File: src/rtl/core_pkg.sv
// Shared constants and the pipeline history record used across the 16-bit core.
package core_pkg;

  localparam int DATA_W = 16;
  localparam int REG_W  = 3;

  typedef struct packed {
    logic              write;
    logic [REG_W-1:0]  num;
    logic [DATA_W-1:0] data;
  } hist_entry_t;

endpackage

File: src/rtl/regfile_2r1w.sv
// Architectural register file: two combinational read ports, one synchronous write port.
module regfile_2r1w #(
  parameter int DATA_W = core_pkg::DATA_W,
  parameter int REG_W  = core_pkg::REG_W
) (
  input  logic              clk,
  input  logic              rst_n,
  input  logic              we,
  input  logic [REG_W-1:0]  wr_num,
  input  logic [DATA_W-1:0] wr_data,
  input  logic [REG_W-1:0]  rd_num_a,
  input  logic [REG_W-1:0]  rd_num_b,
  output logic [DATA_W-1:0] rd_data_a,
  output logic [DATA_W-1:0] rd_data_b
);

  localparam int NREG = 2 ** REG_W;

  logic [DATA_W-1:0] mem [NREG];

  // NOTE: this array is deliberately reset so every register reads 0 out of reset;
  // that forces flops rather than a RAM macro, which is fine at 8 entries.
  always_ff @(posedge clk or negedge rst_n) begin
    if (!rst_n) begin
      for (int i = 0; i < NREG; i++) mem[i] <= '0;
    end else if (we) begin
      mem[wr_num] <= wr_data;
    end
  end

  // No write-through: the committing value is still forwardable from the last history slot.
  assign rd_data_a = mem[rd_num_a];
  assign rd_data_b = mem[rd_num_b];

endmodule

File: src/rtl/result_history.sv
// Post-execute result history (m1..mDEPTH, newest first) feeding the forwarding unit,
// retiring the oldest slot into the architectural register file.
module result_history #(
  parameter int DATA_W      = core_pkg::DATA_W,
  parameter int REG_W       = core_pkg::REG_W,
  parameter int DEPTH       = 6,
  parameter int LOAD_SLOT   = 2,
  parameter int FLUSH_SLOTS = 2
) (
  input  logic                    clk,
  input  logic                    rst_n,
  input  logic                    adv_in,
  input  logic                    iss_valid_in,
  input  logic                    iss_write_in,
  input  logic [REG_W-1:0]        iss_num_in,
  input  logic [DATA_W-1:0]       iss_data_in,
  input  logic                    ld_valid_in,
  input  logic [DATA_W-1:0]       ld_data_in,
  input  logic                    flush_in,
  input  logic [REG_W-1:0]        rd_num_a_in,
  input  logic [REG_W-1:0]        rd_num_b_in,
  output logic [DATA_W-1:0]       rd_data_a_out,
  output logic [DATA_W-1:0]       rd_data_b_out,
  output logic [DEPTH*DATA_W-1:0] m_data_out,
  output logic [DEPTH*REG_W-1:0]  m_num_out,
  output logic [DEPTH-1:0]        m_write_out
);

  // Same layout as core_pkg::hist_entry_t, sized by this instance's parameters.
  typedef struct packed {
    logic              write;
    logic [REG_W-1:0]  num;
    logic [DATA_W-1:0] data;
  } slot_t;

  // Index 0 is slot 1 (youngest), index DEPTH-1 is the committing slot.
  slot_t hist_q [DEPTH];
  slot_t hist_d [DEPTH];
  logic  commit;

  assign commit = adv_in & hist_q[DEPTH-1].write;

  always_comb begin
    // NOTE: every slot gets a default first so no path through this block infers a latch.
    for (int k = 0; k < DEPTH; k++) hist_d[k] = hist_q[k];

    if (adv_in) begin
      for (int k = DEPTH - 1; k > 0; k--) hist_d[k] = hist_q[k-1];
      hist_d[0] = '{write: iss_valid_in & iss_write_in, num: iss_num_in, data: iss_data_in};
    end

    // The loaded entry has moved one slot older if the pipeline advanced.
    if (ld_valid_in) begin
      if (adv_in) hist_d[LOAD_SLOT].data   = ld_data_in;
      else        hist_d[LOAD_SLOT-1].data = ld_data_in;
    end

    // Applied after the shift so an instruction issued in the flush cycle dies too.
    if (flush_in) begin
      for (int k = 0; k < FLUSH_SLOTS; k++) hist_d[k].write = 1'b0;
    end
  end

  // NOTE: state registers use non-blocking assignments so all slots update together.
  always_ff @(posedge clk or negedge rst_n) begin
    if (!rst_n) begin
      for (int k = 0; k < DEPTH; k++) hist_q[k] <= '0;
    end else begin
      for (int k = 0; k < DEPTH; k++) hist_q[k] <= hist_d[k];
    end
  end

  regfile_2r1w #(
    .DATA_W (DATA_W),
    .REG_W  (REG_W)
  ) u_regfile (
    .clk       (clk),
    .rst_n     (rst_n),
    .we        (commit),
    .wr_num    (hist_q[DEPTH-1].num),
    .wr_data   (hist_q[DEPTH-1].data),
    .rd_num_a  (rd_num_a_in),
    .rd_num_b  (rd_num_b_in),
    .rd_data_a (rd_data_a_out),
    .rd_data_b (rd_data_b_out)
  );

  for (genvar k = 0; k < DEPTH; k++) begin : g_out
    assign m_data_out[k*DATA_W +: DATA_W] = hist_q[k].data;
    assign m_num_out[k*REG_W +: REG_W]    = hist_q[k].num;
    assign m_write_out[k]                 = hist_q[k].write;
  end

endmodule

File: config.mk
export PLATFORM = asap7
export DESIGN_NAME = result_history
export DESIGN_NICKNAME = d
export VERILOG_FILES = /design/src/rtl/core_pkg.sv /design/src/rtl/regfile_2r1w.sv /design/src/rtl/result_history.sv
export SDC_FILE = /design/constraint.sdc
export NUM_CORES = 1
export LEC_CHECK = 0
export BUFFER_PORTS_ARGS = -buffer_cell BUFx2_ASAP7_75t_R
export CORE_MARGIN = 1
export CORE_UTILIZATION = 63
export CORNER = TC
export DETAILED_ROUTE_END_ITERATION = 12
export PLACE_DENSITY = 0.93
export SYNTH_ARGS = -nofsm -noshare
export SYNTH_HDL_FRONTEND = slang
export SYNTH_SLANG_ARGS = --single-unit
File: constraint.sdc
# times in ps, capacitances in fF
create_clock -name clk -period 580 [get_ports clk]
set_input_delay 58 -clock clk [delete_from_list [all_inputs] [get_ports clk]]
set_output_delay 58 -clock clk [all_outputs]
set_load 5 [all_outputs]
==> flow_metrics.env, run 1 <==
export IMPL_status="complete, but fails checks"
export IMPL_violations="slew limit"
export IMPL_layout_nets=1828
export IMPL_peakVddDrop_uv=2470
export IMPL_die_w_um=19.5
export IMPL_ys_top_cells_by_area="DFFASRHQNx1 49%, NAND2x1 14%, OA21x2 9.4%"
export IMPL_start_util_pct=63.9
export IMPL_synth_top_area_share_pct=48.8
export IMPL_syn_area_um2=193
export IMPL_max_freq_mhz=2450
export IMPL_relSlewSlack_pct=-9.03
export IMPL_layout_drive_gt1_share_pct=37.8
export IMPL_io_buffer_count=199
export IMPL_firstDrtPassIters=4
export IMPL_cp_required_ps=522
export IMPL_design_die_area_um2=380
export IMPL_report_final_slew_viol_count=34
export IMPL_hold_path_class="input pin to async pin"
export IMPL_grt_overflow=0
export IMPL_grt_usage_pct=13.3
export IMPL_grt_pass1_wl_um=6620
export IMPL_path_max_fanout=88
export IMPL_first_global_vias=12800
export IMPL_fin_tns_setup_ps=0
export IMPL_vias_per_cell=7.36
export IMPL_maxCapViolations=0
export IMPL_clock_skew_ps=7.18
export IMPL_place_hpwl_um=2880
export IMPL_synth_main_ff_cell="DFFASRHQNx1"
export IMPL_grt_max_degree=106
export IMPL_syn_avg_cell_area_um2=0.142
export IMPL_fin_ws_ps=171
export IMPL_worst_pin_slew_ps=349
export IMPL_finalWirelength_um=4220
export IMPL_finalSetupViolations=0
export IMPL_cts_htree_levels=1
export IMPL_dp_worst_setup_slack_ps=197
export IMPL_num_rows=64
export IMPL_async_reset_ff_share_pct=100
export IMPL_p_leak_nw=154
export IMPL_startpoint_type="input pin"
export IMPL_ctsResizeCount=0
export IMPL_die_h_um=19.5
export IMPL_cts_buffer_depth=3
export IMPL_synth_largest_area_cell="DFFASRHQNx1"
export IMPL_ys_types=25
export IMPL_cp_arrival_ps=351
export IMPL_end_kind="output pin"
export IMPL_area_growth_pct=15.6
export IMPL_wl_per_cell_um=2.20
export IMPL_io_pins=200
export IMPL_vias=14100
export IMPL_clock_latency_ps=99
export IMPL_netlist_instances=1359
export IMPL_critical_path_class="input pin to output pin"
export IMPL_yosysWarnings=1
export IMPL_period_needed_ps=409
export IMPL_cts_clk_slew_worst_paths_ps=16
export IMPL_drt_iter0_markers=464
export IMPL_postCtsSetupBuffers=0
export IMPL_fin_crit_sh_pct=70.5
export IMPL_drc=0
export IMPL_cts_root_buf="BUFx4"
export IMPL_diodes=0
export IMPL_numCtsBuffers=29
export IMPL_gp_congestion=0.589
export IMPL_final_hold_viol_count=0
export IMPL_cts_tree="built"
export IMPL_power_density_nw_per_um2=8250
export IMPL_rsz0062_at_grt="false"
export IMPL_cts_sinks=248
export IMPL_seq_area_frac_synth_pct=48.8
export IMPL_ys_ff_latch=248
export IMPL_ant_nets=0
export IMPL_core_area_um2=301
==> area by class of cell <==
cell class	count	area, um^2
Sequential cell	248	94.0
Multi-Input combinational cell	828	81.4
Fill cell	1372	78.6
Timing Repair Buffer	236	18.0
Tie cell	248	10.8
Inverter	189	8.38
Clock buffer	43	6.39
Tap cell	128	3.73
Clock inverter	1	0.102
==> critical path: stages <==
cell	delay (ps)
BUFx3	53
BUFx10	58
NAND2x1	19
OA211x2	44
OR4x1	39
BUFx2	29
==> what timing repair did <==
item / in CTS / in global routing
hold buffers: 27 / 0
setup endpoints to repair: 0 / 0
hold endpoints to repair: 124 / 0
==> sequential cells by signal, summed over array words and instances, names as in the netlist <==
name	count
u_regfile.mem	128
m_data_out	96
m_num_out	18
m_write_out	6
==> metrics by stage <==
stage	instance area [um^2]	hold slack [ps]	power, mW	util, %	std cells
floorplan	204	36.8	1.34	-	1606
global placement	214	65.3	1.45	71.1	1850
detailed placement	214	66.3	1.46	71.1	1850
CTS	223	3.58	1.83	73.9	1921
global route	223	1.17	1.89	73.9	1921
finish	223	6.93	1.84	73.9	1921
==> synthesized netlist by cell type (2+ instances only) <==
| master | n |
|---|---|
| OA211x2 | 149 |
| AND4x2 | 2 |
| AO21x1 | 59 |
| AND2x2 | 59 |
| OR5x1 | 4 |
| BUFx12f | 4 |
| BUFx2 | 52 |
| NOR2x1 | 5 |
| OA21x2 | 178 |
| INVx2 | 5 |
| BUFx4f | 9 |
| INVx1 | 183 |
| DFFASRHQNx1 | 248 |
| BUFx6f | 10 |
| AOI21x1 | 32 |
| OR4x1 | 32 |
| BUFx3 | 18 |
| NAND2x1 | 302 |
| AND3x1 | 2 |
==> power by group <==
part,internal (mW),switching [mW]
Combinational,0.302,0.337
Clock,0.205,0.169
Sequential,0.689,0.136
==> routing by layer <==
layer	wire length (um)	up-vias	GRT usage, %
M1	-	5054	-
M2	1240	7641	28.8
M3	2130	1310	28.2
M4	748	127	5.91
M5	99	2	2.12
M6	0	0	0
M7	0	-	0
==> path summary, 6_finish.rpt <==
kind                                 from           endpoint  slack, ps  cells after the start
setup reg to reg            m_num_out[17]  u_regfile.mem[73]        227                      5
hold reg to reg            m_data_out[52]     m_data_out[68]         64                      2
hold / removal                      rst_n  u_regfile.mem[93]          7                      3
setup / recovery           rd_num_a_in[0]  rd_data_a_out[15]        171                      6
max in group asynchronous           rst_n  u_regfile.mem[41]        385                      4
min in group clk           ld_data_in[13]     m_data_out[29]          7                      3
==> cell usage in the layout, fill, tap and decap left out, types with 3 or more instances in the layout <==
| cell type | count |
|---|---|
| TIEHIx1 | 248 |
| INVx1 | 183 |
| BUFx10 | 3 |
| BUFx3 | 7 |
| NAND2x1 | 302 |
| OA21x2 | 178 |
| AND2x2 | 59 |
| AOI21x1 | 32 |
| NOR2x1 | 5 |
| OR5x1 | 4 |
| BUFx6f | 3 |
| OA211x2 | 149 |
| BUFx8 | 31 |
| OR4x1 | 32 |
| AO21x1 | 59 |
| BUFx2 | 231 |
| DFFASRHQNx1 | 248 |
| BUFx4 | 3 |
| INVx2 | 5 |
==> logic make-up (layout without fill, tap and decap cells) <==
group                  count (synthesis)  in the layout  synth area share [%]
and+or+nand+nor                      410            410                  19.2
DFF                                  248            248                  48.8
buffers and inverters                282            469                  8.98
AOI/OAI and AO/OA                    418            418                  23.1
other                                  1            248                0.0227
Power figures use the tool's default switching activity.
==> inputs of run 2 (changes only) <==
- CORE_UTILIZATION: 63 -> 53
- PLACE_DENSITY: 0.93 -> 0.85
- clock period: 580 -> 335 ps (I/O delays scaled with it)
==> flow_metrics.env, run 2 (same netlist as run 1, synthesis figures left out) <==
export IMPL_status="finished, final reports clean"
export IMPL_first_global_vias=13200
export IMPL_final_cell_mix="302 x NAND2x1, 289 x BUFx2, 248 x DFFASRHQNx1, 248 x TIEHIx1, 183 x INVx1"
export IMPL_cts_clk_slew_worst_paths_ps=15
export IMPL_numCtsBuffers=30
export IMPL_area_growth_pct=23.0
export IMPL_path_max_fanout=3
export IMPL_start_util_pct=53.6
export IMPL_cts_sinks=248
export IMPL_critPathSlowestCell="DFFASRHQNx1"
export IMPL_grt_pass1_wl_um=7130
export IMPL_fin_ws_ps=4.79
export IMPL_report_final_slew_viol_count=0
export IMPL_io_buffer_count=199
export IMPL_layout_commonest_cell="NAND2x1"
export IMPL_firstDrtPassIters=4
export IMPL_stdcell_count=2091
export IMPL_worst_pin_slew_ps=190
export IMPL_vias=15000
export IMPL_place_hpwl_um=3040
export IMPL_largest_register="u_regfile.mem"
export IMPL_p_total_mw=3.43
export IMPL_end_kind="output pin"
export IMPL_path_delay_family="flip-flops"
export IMPL_finalWirelength_um=4720
export IMPL_peakVddDrop_uv=3910
export IMPL_cts_buffer_depth=3
export IMPL_maxCapViolations=0
export IMPL_max_freq_mhz=3030
export IMPL_cp_buffers_inverters=1
export IMPL_p_leak_nw=173
export IMPL_layout_drive_gt1_share_pct=42.8
export IMPL_cp_arrival_ps=297
export IMPL_drc=0
export IMPL_layout_nets=1978
export IMPL_final_hold_viol_count=0
export IMPL_die_h_um=21.1
export IMPL_grt_usage_pct=12.6
export IMPL_fillerInstances=1721
export IMPL_drt_iter0_markers=405
export IMPL_num_rows=70
export IMPL_core_area_um2=359
export IMPL_fin_crit_sh_pct=98.6
export IMPL_power_density_nw_per_um2=14500
export IMPL_cts_root_buf="BUFx4"
export IMPL_ant_nets=0
export IMPL_critPathMaxStageDelay_ps=70
export IMPL_gp_congestion=0.595
export IMPL_cts_tree="built"
export IMPL_largest_register_ffs=128
export IMPL_die_w_um=21.1
export IMPL_period_needed_ps=330
export IMPL_cp_required_ps=302
export IMPL_dpl_cell_count=1878
export IMPL_finalSetupViolations=0
export IMPL_io_pins=200
export IMPL_rsz0062_at_grt="true"
export IMPL_startpoint_type="flop"
export IMPL_diodes=0
export IMPL_design_die_area_um2=444
export IMPL_cp_cell_sequence="NAND2x1 -> OA211x2 -> OR4x1 -> BUFx3"
export IMPL_vias_per_cell=7.17
export IMPL_grt_max_degree=73
export IMPL_cts_htree_levels=1
export IMPL_grt_overflow=0
export IMPL_relSlewSlack_pct=40.6
export IMPL_post_route_util_pct=66.0
export IMPL_critical_path_class="flop to output pin"
export IMPL_hold_path_class="input pin to async pin"
export IMPL_clock_skew_ps=7.78
export IMPL_clock_latency_ps=103
export IMPL_wl_per_cell_um=2.26
export IMPL_dp_worst_setup_slack_ps=44.2
## run 2: cell types whose count changed in the layout (fill, tap and decap cells not counted), sizes merged
cell  before  now
BUF      279  437
## run 2: path summary, 6_finish.rpt
check | from | endpoint | slack [ps] | depth (start not counted)
min in group clk | ld_data_in[15] | m_data_out[31] | 10 | 5
max in group asynchronous | rst_n | m_data_out[18] | 261 | 5
worst max-delay path | u_regfile.mem[3] | rd_data_a_out[3] | 5 | 4
worst min register to register | m_data_out[51] | m_data_out[67] | 65 | 2
worst max register to register | m_num_out[17] | u_regfile.mem[73] | 44 | 5
worst min-delay path | rst_n | u_regfile.mem[49] | 2 | 5
## run 2: routing by layer
layer,wire length (um),global-route usage [%],vias up
M1,-,-,5362
M2,1460,29.0,8116
M3,2320,25.9,1358
M4,839,5.36,152
M5,102,1.77,4
M6,1,0,2
M7,3,0,-
## run 2: timing repair
item | CTS | global route
setup buffers | 3 | 49
endpoints found under the hold margin | 130 | 10
endpoints found under the setup margin | 3 | 31
pin swaps | 0 | 18
hold buffers | 105 | 3
## run 2: power by group
part           internal, mW  leakage [nW]  switching, mW  total [mW]
clock                 0.420          10.1          0.310       0.729
combinational         0.645           116          0.642        1.29
sequential             1.19          46.5          0.219        1.41
total                  2.26           173           1.17        3.43
## run 2: final cells by class
type	count	area, um^2	share of cell area (%)
timing repair buffer	385	30.7	13.0
inverter	189	8.38	3.54
clock buffer	52	7.61	3.21
sequential	248	94.0	39.7
multi-input combinational	828	81.4	34.3
tap	140	4.08	1.72
tie	248	10.8	4.58
clock inverter	1	0.0729	0.0308
## run 2: worst reg2reg max path, delay by kind of cell (launching register included)
| kind | cells | stage delay (ps) |
|---|---|---|
| flip-flops | 1 | 92 |
| AND/OR/NAND/NOR | 2 | 90 |
| buffers and inverters | 2 | 64 |
| AO/OA/AOI/OAI | 1 | 25 |
## run 2: metrics by stage
step                      hold WS, ps  cell area (um^2)  setup TNS [ps]
after floorplan                  12.3               204               0
after global placement           44.9               216               0
after detailed placement         45.5               216               0
after CTS                       0.261               232               0
after global routing           -0.832               237           -16.1
final                            2.27               237               0
